<file path="src/rtl/uart_tx_serializer.sv">
// uart_tx_serializer: UART TX datapath. Captures the payload and parity type, shifts
// the payload LSB-first and muxes start/data/parity/stop onto a registered serial line.
module uart_tx_serializer #(
    parameter int DATA_WIDTH = 8
) (
    input  logic                  CLK,
    input  logic                  RST,
    input  logic [DATA_WIDTH-1:0] P_DATA,
    input  logic                  Data_Valid,
    input  logic                  PAR_EN,
    input  logic                  PAR_TYP,
    input  logic                  ser_en,
    input  logic [1:0]            mux_sel,
    output logic                  ser_done,
    output logic                  TX_OUT
);
    localparam int               CNT_W     = $clog2(DATA_WIDTH);
    localparam logic [CNT_W-1:0] LAST_BIT  = CNT_W'(DATA_WIDTH - 1);
    localparam logic [1:0]       SEL_STOP  = 2'b00;
    localparam logic [1:0]       SEL_START = 2'b01;
    localparam logic [1:0]       SEL_PAR   = 2'b10;
    localparam logic [1:0]       SEL_DATA  = 2'b11;

    logic [DATA_WIDTH-1:0] shift_reg_q, shift_reg_d;
    logic [CNT_W-1:0]      bit_cnt_q, bit_cnt_d;
    logic                  par_bit_q, par_bit_d;
    logic                  par_typ_q, par_typ_d;
    logic                  tx_out_q, tx_out_d;
    logic                  load;
    logic                  shift;
    logic                  unused_inputs;

    // Capture only while the FSM sits in IDLE or STOP, so mid-frame strobes are ignored.
    assign load     = Data_Valid & ~ser_en & (mux_sel == SEL_STOP);
    assign shift    = ser_en & (mux_sel == SEL_DATA);
    assign ser_done = shift & (bit_cnt_q == LAST_BIT);
    assign TX_OUT   = tx_out_q;

    // Parity enable is acted on by the FSM (it decides whether to visit the parity slot).
    assign unused_inputs = PAR_EN ^ par_typ_q;

    always_comb begin
        shift_reg_d = shift_reg_q;
        par_bit_d   = par_bit_q;
        par_typ_d   = par_typ_q;
        bit_cnt_d   = bit_cnt_q;
        tx_out_d    = 1'b1;

        if (load) begin
            shift_reg_d = P_DATA;
            par_typ_d   = PAR_TYP;
            par_bit_d   = PAR_TYP ? ~(^P_DATA) : (^P_DATA);
        end else if (shift) begin
            shift_reg_d = shift_reg_q >> 1;
        end

        if (mux_sel != SEL_DATA) begin
            bit_cnt_d = '0;
        end else if (shift) begin
            bit_cnt_d = bit_cnt_q + CNT_W'(1);
        end

        case (mux_sel)
            SEL_STOP:  tx_out_d = 1'b1;
            SEL_START: tx_out_d = 1'b0;
            SEL_DATA:  tx_out_d = shift_reg_q[0];
            SEL_PAR:   tx_out_d = par_bit_q;
            default:   tx_out_d = 1'b1;
        endcase
    end

    always_ff @(posedge CLK or negedge RST) begin
        if (!RST) begin
            shift_reg_q <= '0;
            bit_cnt_q   <= '0;
            par_bit_q   <= 1'b0;
            par_typ_q   <= 1'b0;
            tx_out_q    <= 1'b1;
        end else begin
            shift_reg_q <= shift_reg_d;
            bit_cnt_q   <= bit_cnt_d;
            par_bit_q   <= par_bit_d;
            par_typ_q   <= par_typ_d;
            tx_out_q    <= tx_out_d;
        end
    end
endmodule

</file>
<file path="config.mk">
export PLATFORM = asap7
export DESIGN_NAME = uart_tx_serializer
export DESIGN_NICKNAME = d
export VERILOG_FILES = /design/src/rtl/uart_tx_serializer.sv
export SDC_FILE = /design/constraint.sdc
export NUM_CORES = 1
export LEC_CHECK = 0
export BUFFER_PORTS_ARGS = -buffer_cell BUFx4_ASAP7_75t_R
export CAP_MARGIN = 20
export CORE_MARGIN = 1
export CORE_UTILIZATION = 30
export CORNER = WC
export CTS_CLUSTER_DIAMETER = 20
export DETAILED_ROUTE_END_ITERATION = 16
export SYNTH_ARGS = -nofsm -noshare
export SYNTH_HDL_FRONTEND = slang
export SYNTH_SLANG_ARGS = --single-unit
export TNS_END_PERCENT = 30
</file>
<file path="constraint.sdc">
# times in ps, capacitances in fF
create_clock -name CLK -period 369 [get_ports CLK]
set_clock_uncertainty 10 [all_clocks]
set_input_delay 36.9 -clock CLK [delete_from_list [all_inputs] [get_ports CLK]]
set_output_delay 36.9 -clock CLK [all_outputs]
set_load 2 [all_outputs]
</file>
<file path="asap7_excerpts/config.mk">
# Some lines of asap7/config.mk
# The design's config.mk overrides what is set with ?=.
export DONT_USE_CELLS          = *x1p*_ASAP7* *xp*_ASAP7*
export DONT_USE_CELLS          += SDF* ICG*
export IO_PLACER_H             ?= M4
export IO_PLACER_V             ?= M5
export MIN_ROUTING_LAYER       ?= M2
export MIN_CLK_ROUTING_LAYER   ?= M4
export MAX_ROUTING_LAYER       ?= M7
</file>
<file path="asap7_excerpts/tech.lef">
# Some lines of asap7/lef/asap7_tech_1x_201209.lef
LAYER M1
  TYPE ROUTING ;
  DIRECTION VERTICAL ;
  PITCH 0.036 ;
  WIDTH 0.018 ;
END M1
LAYER M2
  TYPE ROUTING ;
  DIRECTION HORIZONTAL ;
  WIDTH 0.018 ;
  PITCH 0.045 0.036 ;
END M2
LAYER M3
  TYPE ROUTING ;
  DIRECTION VERTICAL ;
  PITCH 0.036 ;
  WIDTH 0.018 ;
END M3
LAYER M4
  TYPE ROUTING ;
  DIRECTION HORIZONTAL ;
  PITCH 0.048 ;
  WIDTH 0.024 ;
END M4
LAYER M5
  TYPE ROUTING ;
  DIRECTION VERTICAL ;
  PITCH 0.048 ;
  WIDTH 0.024 ;
END M5
LAYER M6
  TYPE ROUTING ;
  DIRECTION HORIZONTAL ;
  PITCH 0.064 ;
  WIDTH 0.032 ;
END M6
LAYER M7
  TYPE ROUTING ;
  DIRECTION VERTICAL ;
  PITCH 0.064 ;
  WIDTH 0.032 ;
  TYPE ROUTING ;
  DIRECTION VERTICAL ;
END M7
# Some lines of asap7/lef/asap7sc7p5t_28_R_1x_220121a.lef
SITE asap7sc7p5t
  CLASS CORE ;
  SIZE 0.054 BY 0.270 ;
END asap7sc7p5t
</file>
<file path="asap7_excerpts/setRC.tcl">
# Some lines of asap7/setRC.tcl
# kohm/um and fF/um, for estimates until the routed wires are extracted.
set_layer_rc -layer M2 -resistance 4.62311E-02 -capacitance 1.84542E-01
set_layer_rc -layer M3 -resistance 3.63251E-02 -capacitance 1.53955E-01
set_layer_rc -layer M4 -resistance 2.03083E-02 -capacitance 1.89434E-01
set_layer_rc -layer M5 -resistance 1.93005E-02 -capacitance 1.71593E-01
set_layer_rc -layer M6 -resistance 1.18619E-02 -capacitance 1.76146E-01
set_layer_rc -layer M7 -resistance 1.25311E-02 -capacitance 1.47030E-01
set_wire_rc -signal -resistance 3.23151E-02 -capacitance 1.73323E-01
set_wire_rc -clock -resistance 5.13971E-02 -capacitance 1.44549E-01
</file>
<file path="asap7_excerpts/cells.lib">
/* An excerpt, not the whole library; the values are those that the flow read. It holds, for a
   selection of cell families, the type with the most total area after synthesis of run 1. Some
   cells of the worst setup path after synthesis of run 1 are included. Some of that path's arcs
   have their delay table, with only the index points near the path's slews and loads. Of an arc's
   conditions, only those that set its delay on the path are kept. The other tables are samples, cut
   to their first index points. All files have the units and conditions of the first. Other cells,
   attributes and tables are omitted. */
/* asap7/lib/NLDM/asap7sc7p5t_AO_RVT_SS_nldm_211120.lib.gz */
library (asap7sc7p5t_AO_RVT_SS_nldm_211120) {
  delay_model : table_lookup;
  capacitive_load_unit (1,ff);
  leakage_power_unit : "1pW";
  time_unit : "1ps";
  voltage_unit : "1V";
  nom_temperature : 100;
  nom_voltage : 0.63;
  operating_conditions (PVT_0P63V_100C) {
    process : 1;
    temperature : 100;
    voltage : 0.63;
  }
  lu_table_template (delay_template_7x7_x1) {
    variable_1 : input_net_transition;
    variable_2 : total_output_net_capacitance;
  }
  cell (AO21x2_ASAP7_75t_R) {
    area : 0.10206;
    pin (Y) {
      direction : output;
      function : "(A1 * A2) + (B)";
      max_capacitance : 92.16;
      timing () {
        related_pin : "B";
        timing_sense : positive_unate;
        timing_type : combinational;
        when : "(!A1 * A2)";
        cell_rise (delay_template_7x7_x1) {
          index_1 ("5, 10, 20");
          index_2 ("1.44, 2.88");
          values ( \
            "22.1918, 27.3728", \
            "24.0494, 29.1886", \
            "27.6767, 32.8423" \
          );
        }
      }
    }
    pin (A1) {
      direction : input;
      capacitance : 0.514953;
    }
    pin (A2) {
      direction : input;
      capacitance : 0.529686;
    }
    pin (B) {
      direction : input;
      capacitance : 0.530288;
    }
  }
  cell (AOI21x1_ASAP7_75t_R) {
    area : 0.11664;
    leakage_power () {
      value : 1808.77;
    }
    pin (Y) {
      direction : output;
      function : "(!A1 * !B) + (!A2 * !B)";
      max_capacitance : 23.04;
    }
    pin (A1) {
      direction : input;
      capacitance : 1.02945;
    }
    pin (A2) {
      direction : input;
      capacitance : 0.885352;
    }
    pin (B) {
      direction : input;
      capacitance : 1.06635;
    }
  }
}
/* asap7/lib/NLDM/asap7sc7p5t_INVBUF_RVT_SS_nldm_220122.lib.gz */
library (asap7sc7p5t_INVBUF_RVT_SS_nldm_211120) {
  lu_table_template (delay_template_7x7_x1) {
    variable_1 : input_net_transition;
    variable_2 : total_output_net_capacitance;
  }
  cell (BUFx3_ASAP7_75t_R) {
    area : 0.08748;
    pin (Y) {
      direction : output;
      function : "A";
      max_capacitance : 92.16;
      timing () {
        related_pin : "A";
        timing_sense : positive_unate;
        timing_type : combinational;
        cell_rise (delay_template_7x7_x1) {
          index_1 ("10, 20, 40");
          index_2 ("1.44, 2.88, 5.76, 11.52");
          values ( \
            "23.3848, 27.1437, 33.8478, 46.5008", \
            "27.1431, 30.8771, 37.5719, 50.2205", \
            "33.8486, 37.6256, 44.2903, 56.9299" \
          );
        }
      }
    }
    pin (A) {
      direction : input;
      capacitance : 0.587707;
    }
  }
  cell (BUFx6f_ASAP7_75t_R) {
    area : 0.1458;
    pin (Y) {
      direction : output;
      function : "A";
      max_capacitance : 184.32;
      timing () {
        related_pin : "A";
        timing_sense : positive_unate;
        timing_type : combinational;
        cell_rise (delay_template_7x7_x1) {
          index_1 ("20, 40, 80");
          index_2 ("5.76, 11.52, 23.04");
          values ( \
            "29.8465, 36.5101, 49.2132", \
            "36.4116, 43.1712, 55.8653", \
            "45.89, 52.7456, 65.4894" \
          );
        }
      }
    }
    pin (A) {
      direction : input;
      capacitance : 1.11924;
    }
  }
  cell (INVx2_ASAP7_75t_R) {
    area : 0.05832;
    pin (Y) {
      direction : output;
      function : "!A";
      max_capacitance : 92.16;
      timing () {
        related_pin : "A";
        timing_sense : negative_unate;
        timing_type : combinational;
        cell_rise (delay_template_7x7_x1) {
          index_1 ("5, 10");
          index_2 ("1.44, 2.88");
          values ( \
            "9.24584, 13.9292", \
            "10.9434, 15.7006" \
          );
        }
      }
    }
    pin (A) {
      direction : input;
      capacitance : 1.10936;
    }
  }
}
/* asap7/lib/NLDM/asap7sc7p5t_OA_RVT_SS_nldm_211120.lib.gz */
library (asap7sc7p5t_OA_RVT_SS_nldm_211120) {
  lu_table_template (delay_template_7x7_x1) {
    variable_1 : input_net_transition;
    variable_2 : total_output_net_capacitance;
  }
  cell (OA211x2_ASAP7_75t_R) {
    area : 0.11664;
    leakage_power () {
      value : 2244.72;
    }
    pin (Y) {
      direction : output;
      function : "(A1 * B * C) + (A2 * B * C)";
      max_capacitance : 92.16;
      timing () {
        related_pin : "A2";
        timing_sense : positive_unate;
        timing_type : combinational;
        cell_rise (delay_template_7x7_x1) {
          index_1 ("20, 40, 80");
          index_2 ("1.44, 2.88");
          values ( \
            "41.541, 48.0157", \
            "47.8231, 54.2805", \
            "58.3375, 64.9339" \
          );
        }
      }
    }
    pin (A1) {
      direction : input;
      capacitance : 0.452518;
    }
    pin (A2) {
      direction : input;
      capacitance : 0.481403;
    }
    pin (B) {
      direction : input;
      capacitance : 0.364942;
    }
    pin (C) {
      direction : input;
      capacitance : 0.375156;
    }
  }
}
/* asap7/lib/NLDM/asap7sc7p5t_SEQ_RVT_SS_nldm_220123.lib */
library (asap7sc7p5t_SEQ_RVT_SS_nldm_220123) {
  power_lut_template (passive_power_template_7x1) {
    variable_1 : input_transition_time;
  }
  cell (DFFASRHQNx1_ASAP7_75t_R) {
    area : 0.37908;
    leakage_power () {
      value : 4004.39;
    }
    pin (QN) {
      direction : output;
      function : "IQN";
      max_capacitance : 46.08;
    }
    pin (CLK) {
      direction : input;
      capacitance : 0.433982;
      internal_power () {
        when : "(!D * !RESETN * !SETN * !QN)";
        rise_power (passive_power_template_7x1) {
          index_1 ("5, 10, 20");
          values ( \
            "0.212268, 0.210696, 0.208206" \
          );
        }
      }
    }
    pin (D) {
      direction : input;
      capacitance : 0.527811;
    }
    pin (RESETN) {
      direction : input;
      capacitance : 0.704025;
    }
    pin (SETN) {
      direction : input;
      capacitance : 1.02641;
    }
    ff (IQN,IQNN) {
      clear : "!SETN";
      clocked_on : "CLK";
      next_state : "!D";
      preset : "!RESETN";
    }
  }
}
/* asap7/lib/NLDM/asap7sc7p5t_SIMPLE_RVT_SS_nldm_211120.lib.gz */
library (asap7sc7p5t_SIMPLE_RVT_SS_nldm_211120) {
  lu_table_template (delay_template_7x7_x1) {
    variable_1 : input_net_transition;
    variable_2 : total_output_net_capacitance;
  }
  cell (AND4x2_ASAP7_75t_R) {
    area : 0.11664;
    pin (Y) {
      direction : output;
      function : "(A * B * C * D)";
      max_capacitance : 92.16;
      timing () {
        related_pin : "C";
        timing_sense : positive_unate;
        timing_type : combinational;
        cell_rise (delay_template_7x7_x1) {
          index_1 ("10, 20, 40");
          index_2 ("1.44, 2.88, 5.76");
          values ( \
            "52.7372, 60.1475, 72.2193", \
            "54.8597, 62.2487, 74.3308", \
            "58.8038, 66.2032, 78.2131" \
          );
        }
      }
    }
    pin (A) {
      direction : input;
      capacitance : 0.551918;
    }
    pin (B) {
      direction : input;
      capacitance : 0.510145;
    }
    pin (C) {
      direction : input;
      capacitance : 0.506516;
    }
    pin (D) {
      direction : input;
      capacitance : 0.524189;
    }
  }
  cell (XNOR2x2_ASAP7_75t_R) {
    area : 0.16038;
    leakage_power () {
      value : 3279.96;
    }
    pin (Y) {
      direction : output;
      function : "(A * B) + (!A * !B)";
      max_capacitance : 92.16;
    }
    pin (A) {
      direction : input;
      capacitance : 0.902191;
    }
    pin (B) {
      direction : input;
      capacitance : 0.858791;
    }
  }
}
</file>
[The excerpt's cells in the synthesized netlist of run 1]
Instances and area
  DFFASRHQNx1: number 13, area 4.928 um2
  XNOR2x2: number 6, area 0.962 um2
  AOI21x1: number 8, area 0.933 um2
  OA211x2: number 7, area 0.816 um2
  AO21x2: number 2, area 0.204 um2
  BUFx6f: number 1, area 0.146 um2
  AND4x2: number 1, area 0.117 um2
  BUFx3: number 1, area 0.087 um2
  INVx2: number 1, area 0.058 um2
  other types (11): number 32, area 2.770 um2
  total: number 72, area 11.022 um2

[Slew, load and delay along the worst setup path after synthesis of run 1]
No wires, ideal clock.
Launch
  path kind: input -> register
  arrival at the input port: 36.9 ps
Arcs
  INVx2: pins A to Y, transitions fall to rise, input transition 0.0 ps, output load 1.92 fF, arc delay 9.1 ps
  AND4x2: pins C to Y, transitions rise to rise, input transition 15.6 ps, output load 1.12 fF, arc delay 52.3 ps
  BUFx6f: pins A to Y, transitions rise to rise, input transition 24.0 ps, output load 8.65 fF, arc delay 34.5 ps
  BUFx3: pins A to Y, transitions rise to rise, input transition 26.7 ps, output load 5.22 fF, arc delay 38.6 ps
  OA211x2: pins A2 to Y, transitions rise to rise, input transition 31.1 ps, output load 0.53 fF, arc delay 40.9 ps
  AO21x2: pins B to Y, transitions rise to rise, input transition 16.3 ps, output load 0.53 fF, arc delay 23.1 ps
At the end point
  arrival time: 235.3 ps
  data required time: 324.2 ps
  slack: 88.9 ps

==> PnR_summary.wiki, run 1 <==
{| class="wikitable"
! Metric !! Value
|-
| Top cell type by total area after synthesis || DFFASRHQNx1_ASAP7_75t_R
|-
| Sum of negative setup slack || 0 ps
|-
| Final design utilization || 41.8%
|-
| Number of gates given a new drive strength after cts || 0
|-
| RSZ-0062 raised after global routing || false
|-
| Number of clock buffers inserted by TritonCTS || 3
|-
| DRT Pass-1 Iters || 2
|-
| Count of maximum capacitance violations || 0
|-
| Distinct cell type count of the synthesized netlist || 20
|-
| Core region area || 35.6 um2
|-
| Routed M3 length || 81 um
|-
| Maximum root-to-sink buffer count || 2
|-
| Post-synthesis register bit count || 13
|-
| Area delta synth->final || 35.1%
|-
| Final worst-path cycle share || 96.4%
|-
| Number of antenna cells inserted || 0
|-
| Final-report hold violation count || 0
|-
| Vias in the first global route || 724
|-
| Leftover overflow at the end of global routing || 0
|-
| Outcome || complete, no violations
|-
| Actual transition at the worst max-transition pin || 122 ps
|-
| Clock slew at the register clock pins of the worst setup and hold paths || 38 ps
|-
| Sequential cell area || 4.93 um2
|-
| Crit-path max FO || 3
|-
| Type of the worst min-delay path || input port to flip-flop
|-
| Kind of end point of the critical path || primary output
|-
| Synth Warn # || 1
|-
| Leakage || 144 nW
|-
| Multi-input gate area || 5.41 um2
|-
| Synth Cell Area || 11.0 um2
|-
| Fillcell total || 203
|-
| Overall track demand over capacity in global routing || 3.83%
|-
| Die width || 8.06 um
|-
| Mean routed wirelength per cell || 1.19 um
|-
| Headroom to the max-slew limit || 62.0%
|-
| Number of top-level pins || 18
|-
| Initial cell density of the core || 31.0%
|-
| Wire length of the first global-routing pass || 323 um
|-
| Final Power || 82.7 uW
|-
| Highest attainable clock frequency || 2.81 GHz
|-
| Cell types with the largest area share after synthesis || DFFASRHQNx1_ASAP7_75t_R (45%), XNOR2x2_ASAP7_75t_R (8.7%), AOI21x1_ASAP7_75t_R (8.5%)
|-
| Crit path kind || flip-flop to primary output
|-
| Die Outline Area || 65.0 um2
|-
| Detailed Route Iter0 Violations || 11
|-
| Height of the chip || 8.06 um
|-
| Number of max-slew violations in the final report || 0
|-
| Number of placement rows || 22
|-
| Dominant register cell in the synthesized netlist || DFFASRHQNx1_ASAP7_75t_R
|-
| Top cells by instance count after synthesis || DFFASRHQNx1_ASAP7_75t_R (13), AOI21x1_ASAP7_75t_R (8), INVx1_ASAP7_75t_R (8), NAND2x1_ASAP7_75t_R (8), OA211x2_ASAP7_75t_R (7)
|-
| Clock insertion delay at the later pin of the skew report || 60 ps
|-
| Final number of setup-violating endpoints || 0
|-
| Share of the synthesized area in the top cell type || 44.7%
|-
| Count of input and output buffers || 16
|-
| Average instance area after synthesis || 0.153 um2
|-
| Fraction of final layout cells with drive strength greater than 1 || 44.3%
|-
| Clock tree from TritonCTS || built
|-
| DR DRC count || 0
|-
| Number of sinks handled by clock tree synthesis || 13
|-
| Crit path launch type || flip-flop
|-
| Async SR Flop Fraction || 100%
|-
| Maximum VDD drop || 1290 uV
|-
| Routed wire length || 179 um
|-
| Top Metal Used || M5
|-
| CTS root buffer || BUFx2_ASAP7_75t_R
|-
| Number of vias per cell after detailed routing || 4.72
|-
| Maximum level of the CTS H-tree || 1
|-
| Placer Congestion || 0.464
|-
| Power density relative to cell area || 5560 nW/um2
|-
| Data required time at the worst endpoint || 322 ps
|-
| M4 layer wire length in the routed design || 13 um
|-
| Count of nets left with antenna violations after detail routing || 0
|-
| Largest net degree at the start of global routing || 19
|-
| Share of synthesized area occupied by flip-flops and latches || 44.7%
|-
| Number of nets in the layout || 123
|-
| Arrival time at the worst endpoint || 309 ps
|-
| Clock period minus final worst setup slack || 356 ps
|-
| M2 wire length || 82 um
|-
| Most repeated cell in the gate-level netlist after synthesis || DFFASRHQNx1_ASAP7_75t_R
|-
| Total number of vias || 708
|-
| Worst Hold Margin || 7.15 ps
|-
| Post-synthesis cell count || 72
|-
| HPWL after detailed placement || 144 um
|}
[metal layers]
layer  vias up  global-route usage, %
M3          25                   7.43
M6           0                      0
M5           0                   1.12
M2         392                   8.66
M7           -                      0
M4           3                   1.51
M1         288                      -
[layout by cell type, fill, tap and decap left out]
master	n
AND2x2_ASAP7_75t_R	3
AO21x1_ASAP7_75t_R	2
NOR2x1_ASAP7_75t_R	2
OR2x2_ASAP7_75t_R	1
XNOR2x1_ASAP7_75t_R	2
INVx1_ASAP7_75t_R	8
AO22x1_ASAP7_75t_R	1
XOR2x2_ASAP7_75t_R	2
DFFASRHQNx1_ASAP7_75t_R	13
AOI21x1_ASAP7_75t_R	8
XNOR2x2_ASAP7_75t_R	6
AND4x2_ASAP7_75t_R	1
BUFx6f_ASAP7_75t_R	1
AO21x2_ASAP7_75t_R	2
TIEHIx1_ASAP7_75t_R	13
NAND2x1_ASAP7_75t_R	8
INVx2_ASAP7_75t_R	1
BUFx4_ASAP7_75t_R	16
BUFx2_ASAP7_75t_R	7
AND3x1_ASAP7_75t_R	2
OA211x2_ASAP7_75t_R	7
[critical path: stages (launching register included)]
cell	delay [ps]
DFFASRHQNx1_ASAP7_75t_R	98
OR2x2_ASAP7_75t_R	50
NOR2x1_ASAP7_75t_R	23
AND3x1_ASAP7_75t_R	40
BUFx4_ASAP7_75t_R	37
[cell families after synthesis]
logic type      count (synthesis)  share of synthesized area [%]
buf+inv                        11                           5.82
compound gates                 20                           20.5
xor+xnor                       10                           14.8
simple gates                   17                           13.8
flops                          13                           44.7
other cells                     1                          0.397
[through the flow]
| step | setup slack, ps | instances | area, um2 |
|---|---|---|---|
| after detailed placement | 30.8 | 143 | 14.4 |
| after global placement | 32.2 | 143 | 14.4 |
| after CTS | 3.73 | 149 | 14.8 |
| after global routing | 0.272 | 150 | 14.9 |
| after floorplan | 88.9 | 84 | 11.5 |
| final | 13.3 | 150 | 14.9 |
[report_power, final]
| part | leakage, nW | internal, mW | switching (mW) |
|---|---|---|---|
| registers | 31.0 | 0.0359 | 0.00430 |
| clock network | 3.77 | 0.00855 | 0.0103 |
| logic | 109 | 0.0138 | 0.00979 |
| total | 144 | 0.0582 | 0.0244 |
[sequential cells by signal, indices dropped and copies added, names as in the netlist]
signal,cells
TX_OUT,1
bit_cnt_q,3
par_bit_q,1
shift_reg_q,8
[what timing repair did]
item	CTS	global route
endpoints found under the hold margin	13	0
setup endpoints to repair	0	1
hold buffers	2	0
setup buffers	0	1
[final cells by class]
type | instances | area share, %
flip-flops and latches | 13 | 33.1
repair buffers | 20 | 13.4
clock buffers | 4 | 1.96
inverters | 9 | 2.74
tie cells | 13 | 3.82
well taps | 44 | 8.62
multi-input cells | 47 | 36.3
[final timing paths]
kind	startpoint	endpoint	slack, ps	cells past startpoint
worst max register to register	bit_cnt_q[0]	bit_cnt_q[2]	98	4
worst min-delay path	mux_sel[0]	TX_OUT	7	3
worst max-delay path	bit_cnt_q[0]	ser_done	13	4
worst min register to register	shift_reg_q[3]	shift_reg_q[3]	72	1
min in group asynchronous	RST	bit_cnt_q[0]	21	3
max in group asynchronous	RST	TX_OUT	270	3
Note: power is estimated with default switching activity, not from simulation.
==> inputs of run 2 (changes only) <==
clock period = 410 ps   (was 369 ps; I/O delays follow)
==> run 2 against run 1 <==
Against the previous run:
- highest routed layer unchanged
- die area unchanged
- largest cell class unchanged
- clock power decreased by 10%
- combinational power decreased by 11%
- final cell count decreased by 0.67%
- largest power group unchanged
==> PnR_summary.wiki, run 2 (synthesis gave the netlist of run 1 again) <==
{| class="wikitable"
! Metric !! Value
|-
| Outcome || complete, no violations
|-
| Crit path kind || flip-flop to primary output
|-
| Clock slew at the register clock pins of the worst setup and hold paths || 37 ps
|-
| Leftover overflow at the end of global routing || 0
|-
| Final-report hold violation count || 0
|-
| Wire length of the first global-routing pass || 315 um
|-
| Number of antenna cells inserted || 0
|-
| Internal power || 52.3 uW
|-
| Clock period minus final worst setup slack || 362 ps
|-
| CTS root buffer || BUFx2_ASAP7_75t_R
|-
| Core region area || 35.6 um2
|-
| Count of maximum capacitance violations || 0
|-
| Maximum root-to-sink buffer count || 2
|-
| Area delta synth->final || 34.1%
|-
| Fillcell total || 203
|-
| Number of buffers inserted to repair setup after CTS || 0
|-
| Height of the chip || 8.06 um
|-
| HPWL after detailed placement || 140 um
|-
| Min-Delay Endpoint || TX_OUT
|-
| Number of clock buffers inserted by TritonCTS || 3
|-
| Maximum VDD drop || 991 uV
|-
| Number of gates given a new drive strength after cts || 0
|-
| Largest registers in the final layout || shift_reg_q (8), bit_cnt_q (3)
|-
| Mean routed wirelength per cell || 1.19 um
|-
| DR DRC count || 0
|-
| Placer Congestion || 0.462
|-
| Crit path launch type || flip-flop
|-
| Headroom to the max-slew limit || 62.0%
|-
| Number of vias per cell after detailed routing || 4.66
|-
| Leakage || 142 nW
|-
| Max FFs per register || 8
|-
| Number of placement rows || 22
|-
| Minimum setup slack among reg-to-reg paths || 134 ps
|-
| Kind of end point of the critical path || primary output
|-
| Number of sinks handled by clock tree synthesis || 13
|-
| Number of top-level pins || 18
|-
| Register ranked first by flip-flop count || shift_reg_q
|-
| Final worst-path cycle share || 88.3%
|-
| Count of nets left with antenna violations after detail routing || 0
|-
| Most common library cell in the layout ignoring fill and taps || BUFx4_ASAP7_75t_R
|-
| DRT Pass-1 Iters || 2
|-
| Routed wire length || 177 um
|-
| Arrival time at the worst endpoint || 311 ps
|-
| Final design utilization || 41.5%
|-
| Sw power || 22.0 uW
|-
| Switching part of the total || 29.5%
|-
| Leading cell types in the layout, fill and taps excluded || BUFx4_ASAP7_75t_R (16), DFFASRHQNx1_ASAP7_75t_R (13), TIEHIx1_ASAP7_75t_R (13)
|-
| Detailed Route Iter0 Violations || 1
|-
| Overall track demand over capacity in global routing || 3.76%
|-
| Data required time at the worst endpoint || 359 ps
|-
| Clock insertion delay at the later pin of the skew report || 60 ps
|-
| Crit-path max FO || 3
|-
| Vias in the first global route || 752
|-
| Startpoint of the lowest-slack register-to-register path || bit_cnt_q[0]
|-
| Largest net degree at the start of global routing || 19
|-
| Flop pwr share || 48.8%
|-
| Area of all placed cells without fillers || 14.8 um2
|-
| Maximum level of the CTS H-tree || 1
|-
| RSZ-0062 raised after global routing || false
|-
| Clock network power share || 22.7%
|-
| Number of max-slew violations in the final report || 0
|-
| Power density relative to cell area || 5030 nW/um2
|-
| Count of input and output buffers || 16
|-
| Fraction of final layout cells with drive strength greater than 1 || 43.8%
|-
| Die width || 8.06 um
|-
| Initial cell density of the core || 31.0%
|-
| Total number of vias || 695
|-
| Cell depth of the worst flop-to-flop path || 4
|-
| Cts hold-fix bufs || 2
|-
| Die Outline Area || 65.0 um2
|-
| Actual transition at the worst max-transition pin || 122 ps
|-
| Reg-to-reg critical path endpoint || bit_cnt_q[2]
|-
| Hold path cells || 3
|-
| Number of nets in the layout || 122
|-
| Type of the worst min-delay path || input port to flip-flop
|-
| Power share of the combinational group || 28.5%
|-
| Sum of negative setup slack || 0 ps
|-
| Instance area after placement || 14.3 um2
|-
| Start point of the worst min-delay path || mux_sel[0]
|-
| Highest attainable clock frequency || 2.76 GHz
|-
| Clock tree from TritonCTS || built
|-
| Final number of setup-violating endpoints || 0
|}
==> run 2: cell count changes in the layout (fill, tap and decap cells not counted) <==
cell                previous run  this run
BUFx2_ASAP7_75t_R              7         6
BUFx6f_ASAP7_75t_R             1         0
BUFx5_ASAP7_75t_R              0         1
==> run 2: final cells by class <==
class | count | area (um2) | area share (%)
clock buffer | 4 | 0.292 | 1.97
inverter | 9 | 0.408 | 2.76
multi-input combinational | 47 | 5.41 | 36.6
sequential | 13 | 4.93 | 33.3
tap | 44 | 1.28 | 8.68
tie | 13 | 0.569 | 3.85
timing repair buffer | 19 | 1.90 | 12.8
==> run 2: worst max-delay path by stage <==
stage | from | endpoint | slack, ps | cells after the start
2_1_floorplan | ser_en | shift_reg_q[6] | 126 | 6
3_3_place_gp | ser_en | shift_reg_q[2] | 60 | 7
3_5_place_dp | ser_en | shift_reg_q[2] | 59 | 7
4_1_cts | bit_cnt_q[0] | ser_done | 45 | 4
5_1_grt | bit_cnt_q[0] | ser_done | 35 | 4
6_report | bit_cnt_q[0] | ser_done | 48 | 4
==> run 2: layer usage <==
metal,wire (um),up-vias,global-route usage [%]
M1,-,286,-
M2,81,383,8.58
M3,79,23,6.95
M4,13,3,1.83
M5,2,0,1.12
M6,0,0,0
M7,0,-,0
==> run 2: power groups by stage <==
stage               logic, mW  registers [mW]  clock network, mW
detailed placement     0.0213          0.0370                  0
global route           0.0224          0.0367             0.0182
CTS                    0.0215          0.0364             0.0173
global placement       0.0210          0.0370                  0
floorplan              0.0154          0.0365                  0
finish                 0.0212          0.0363             0.0169
==> run 2: metrics by stage <==
step	setup WS, ps	hold WS (ps)	std cells	power, mW
2_1_floorplan	126	-11.8	84	0.0519
3_3_place_gp	59.8	42.0	143	0.0579
3_5_place_dp	59.0	42.0	143	0.0583
4_1_cts	45.5	9.29	149	0.0752
5_1_grt	35.2	7.82	149	0.0773
6_report	47.9	10.0	149	0.0744
==> run 2: critical path, cell delays in order (launching register included) <==
cell	delay, ps
DFFASRHQNx1_ASAP7_75t_R	101
OR2x2_ASAP7_75t_R	50
NOR2x1_ASAP7_75t_R	23
AND3x1_ASAP7_75t_R	39
BUFx4_ASAP7_75t_R	37
==> inputs of run 3 (changes only) <==
RECOVER_POWER = 50   (was unset)
REMOVE_ABC_BUFFERS = 1   (was unset)
==> run 3 against run 2 <==
Against the previous run:
- critical path type unchanged
- worst hold slack worse by 1.8 ps
- sequential share of layout area rose by 0.066 points
- largest power group unchanged
- critical endpoint unchanged
- global-route usage is 0.077 points higher
==> PnR_summary.wiki, run 3 (synthesis gave the netlist of run 1 again) <==
{| class="wikitable"
! Metric !! Value
|-
| Arrival time at the worst endpoint || 312 ps
|-
| Kind of end point of the critical path || primary output
|-
| Actual transition at the worst max-transition pin || 125 ps
|-
| Hold path cells || 3
|-
| Highest attainable clock frequency || 2.75 GHz
|-
| Headroom to the max-slew limit || 61.1%
|-
| Instance area after placement || 14.3 um2
|-
| Clock tree from TritonCTS || built
|-
| Wire length of the first global-routing pass || 322 um
|-
| Leakage || 140 nW
|-
| Leftover overflow at the end of global routing || 0
|-
| Die Outline Area || 65.0 um2
|-
| Area delta synth->final || 33.9%
|-
| Register ranked first by flip-flop count || shift_reg_q
|-
| Data required time at the worst endpoint || 359 ps
|-
| Crit-path max FO || 3
|-
| RSZ-0062 raised after global routing || false
|-
| Final number of setup-violating endpoints || 0
|-
| Power density relative to cell area || 5070 nW/um2
|-
| Count of nets left with antenna violations after detail routing || 0
|-
| Number of sinks handled by clock tree synthesis || 13
|-
| Maximum level of the CTS H-tree || 1
|-
| Cts hold-fix bufs || 2
|-
| Die width || 8.06 um
|-
| Count of input and output buffers || 16
|-
| Placer Congestion || 0.465
|-
| DRT Pass-1 Iters || 4
|-
| Clock slew at the register clock pins of the worst setup and hold paths || 38 ps
|-
| Number of nets in the layout || 122
|-
| Final worst-path cycle share || 88.6%
|-
| Biggest cell delay along the critical path || 102 ps
|-
| Outcome || complete, no violations
|-
| Max FFs per register || 8
|-
| Total number of vias || 704
|-
| Number of top-level pins || 18
|-
| Clock period minus final worst setup slack || 363 ps
|-
| Leading cell types in the layout, fill and taps excluded || BUFx4_ASAP7_75t_R (16), DFFASRHQNx1_ASAP7_75t_R (13), TIEHIx1_ASAP7_75t_R (13)
|-
| Number of vias per cell after detailed routing || 4.72
|-
| HPWL after detailed placement || 136 um
|-
| Number of clock buffers inserted by TritonCTS || 3
|-
| Placed Cells incl. Taps || 143
|-
| Type of the worst min-delay path || input port to flip-flop
|-
| Final Instance Count excl. Fillers || 149
|-
| Maximum root-to-sink buffer count || 2
|-
| Largest net degree at the start of global routing || 18
|-
| Worst Hold Margin || 8.28 ps
|-
| DR DRC count || 0
|-
| Vias in the first global route || 747
|-
| Final-report hold violation count || 0
|-
| Number of gates given a new drive strength after cts || 0
|-
| Overall track demand over capacity in global routing || 3.84%
|-
| Mean routed wirelength per cell || 1.20 um
|-
| Initial cell density of the core || 31.0%
|-
| Standard cell with the maximum stage delay on the critical path || DFFASRHQNx1_ASAP7_75t_R
|-
| Largest registers in the final layout || shift_reg_q (8), bit_cnt_q (3)
|-
| Crit path launch type || flip-flop
|-
| Count of maximum capacitance violations || 0
|-
| Ordered list of cells on the worst path || OR2x2 -> NOR2x1 -> AND3x1 -> BUFx4
|-
| Area of all placed cells without fillers || 14.8 um2
|-
| Number of buffers inserted to repair setup after CTS || 0
|-
| Number of antenna cells inserted || 0
|-
| Sum of negative setup slack || 0 ps
|-
| Clock insertion delay at the later pin of the skew report || 61 ps
|-
| Fillcell total || 195
|-
| Crit path kind || flip-flop to primary output
|-
| Number of placement rows || 22
|-
| Routed wire length || 179 um
|-
| Height of the chip || 8.06 um
|-
| CTS root buffer || BUFx2_ASAP7_75t_R
|-
| Most common library cell in the layout ignoring fill and taps || BUFx4_ASAP7_75t_R
|-
| Detailed Route Iter0 Violations || 20
|-
| Maximum VDD drop || 962 uV
|-
| Number of max-slew violations in the final report || 0
|-
| Core region area || 35.6 um2
|-
| Fraction of final layout cells with drive strength greater than 1 || 43.8%
|-
| Cell depth of the worst flop-to-flop path || 4
|}
==> run 3: per-stage QoR <==
stage          setup slack, ps  total power [mW]  util, %
2_1_floorplan             98.2            0.0516        -
3_3_place_gp              44.8            0.0578     40.2
3_5_place_dp              43.2            0.0582     40.2
4_1_cts                   43.6            0.0757     41.4
5_1_grt                   33.7            0.0778     41.4
6_report                  46.8            0.0748     41.4
==> run 3: final cells by class <==
type | instances | area [um2] | share of cell area, %
Inverter | 9 | 0.408 | 2.77
Clock buffer | 4 | 0.292 | 1.98
Timing Repair Buffer | 19 | 1.87 | 12.6
Multi-Input combinational cell | 47 | 5.41 | 36.7
Tie cell | 13 | 0.569 | 3.85
Tap cell | 44 | 1.28 | 8.70
Sequential cell | 13 | 4.93 | 33.4
==> run 3: worst max-delay path, delay by kind of cell (launching register included) <==
family / cells / cell delay (ps)
DFF: 1 / 102
and+or+nand+nor: 3 / 112
buffers and inverters: 1 / 36
==> run 3: layer usage <==
layer / part of all wire [%] / vias to the layer above / wire [um] / track usage [%]
M2: 42 / 368 / 75 / 8.79
M5: 3.4 / 0 / 6 / 1.12
M6: 0 / 0 / 0 / 0
M7: 0 / - / 0 / 0
M4: 12 / 8 / 21 / 2.52
M3: 42 / 43 / 76 / 6.56
M1: - / 285 / - / -
==> run 3: worst paths after layout <==
kind / end / startpoint / slack (ps)
setup / recovery: ser_done / bit_cnt_q[0] / 47
hold / removal: TX_OUT / mux_sel[0] / 8
setup reg to reg: bit_cnt_q[2] / bit_cnt_q[0] / 136
hold reg to reg: shift_reg_q[5] / shift_reg_q[5] / 72
max in group asynchronous: TX_OUT / RST / 310
min in group asynchronous: shift_reg_q[5] / RST / 23
==> run 3: report_power, final <==
part | switching, mW | internal (mW) | total [mW]
clock network | 0.00967 | 0.00769 | 0.0174
logic | 0.00883 | 0.0123 | 0.0212
registers | 0.00396 | 0.0323 | 0.0363
total | 0.0225 | 0.0522 | 0.0748
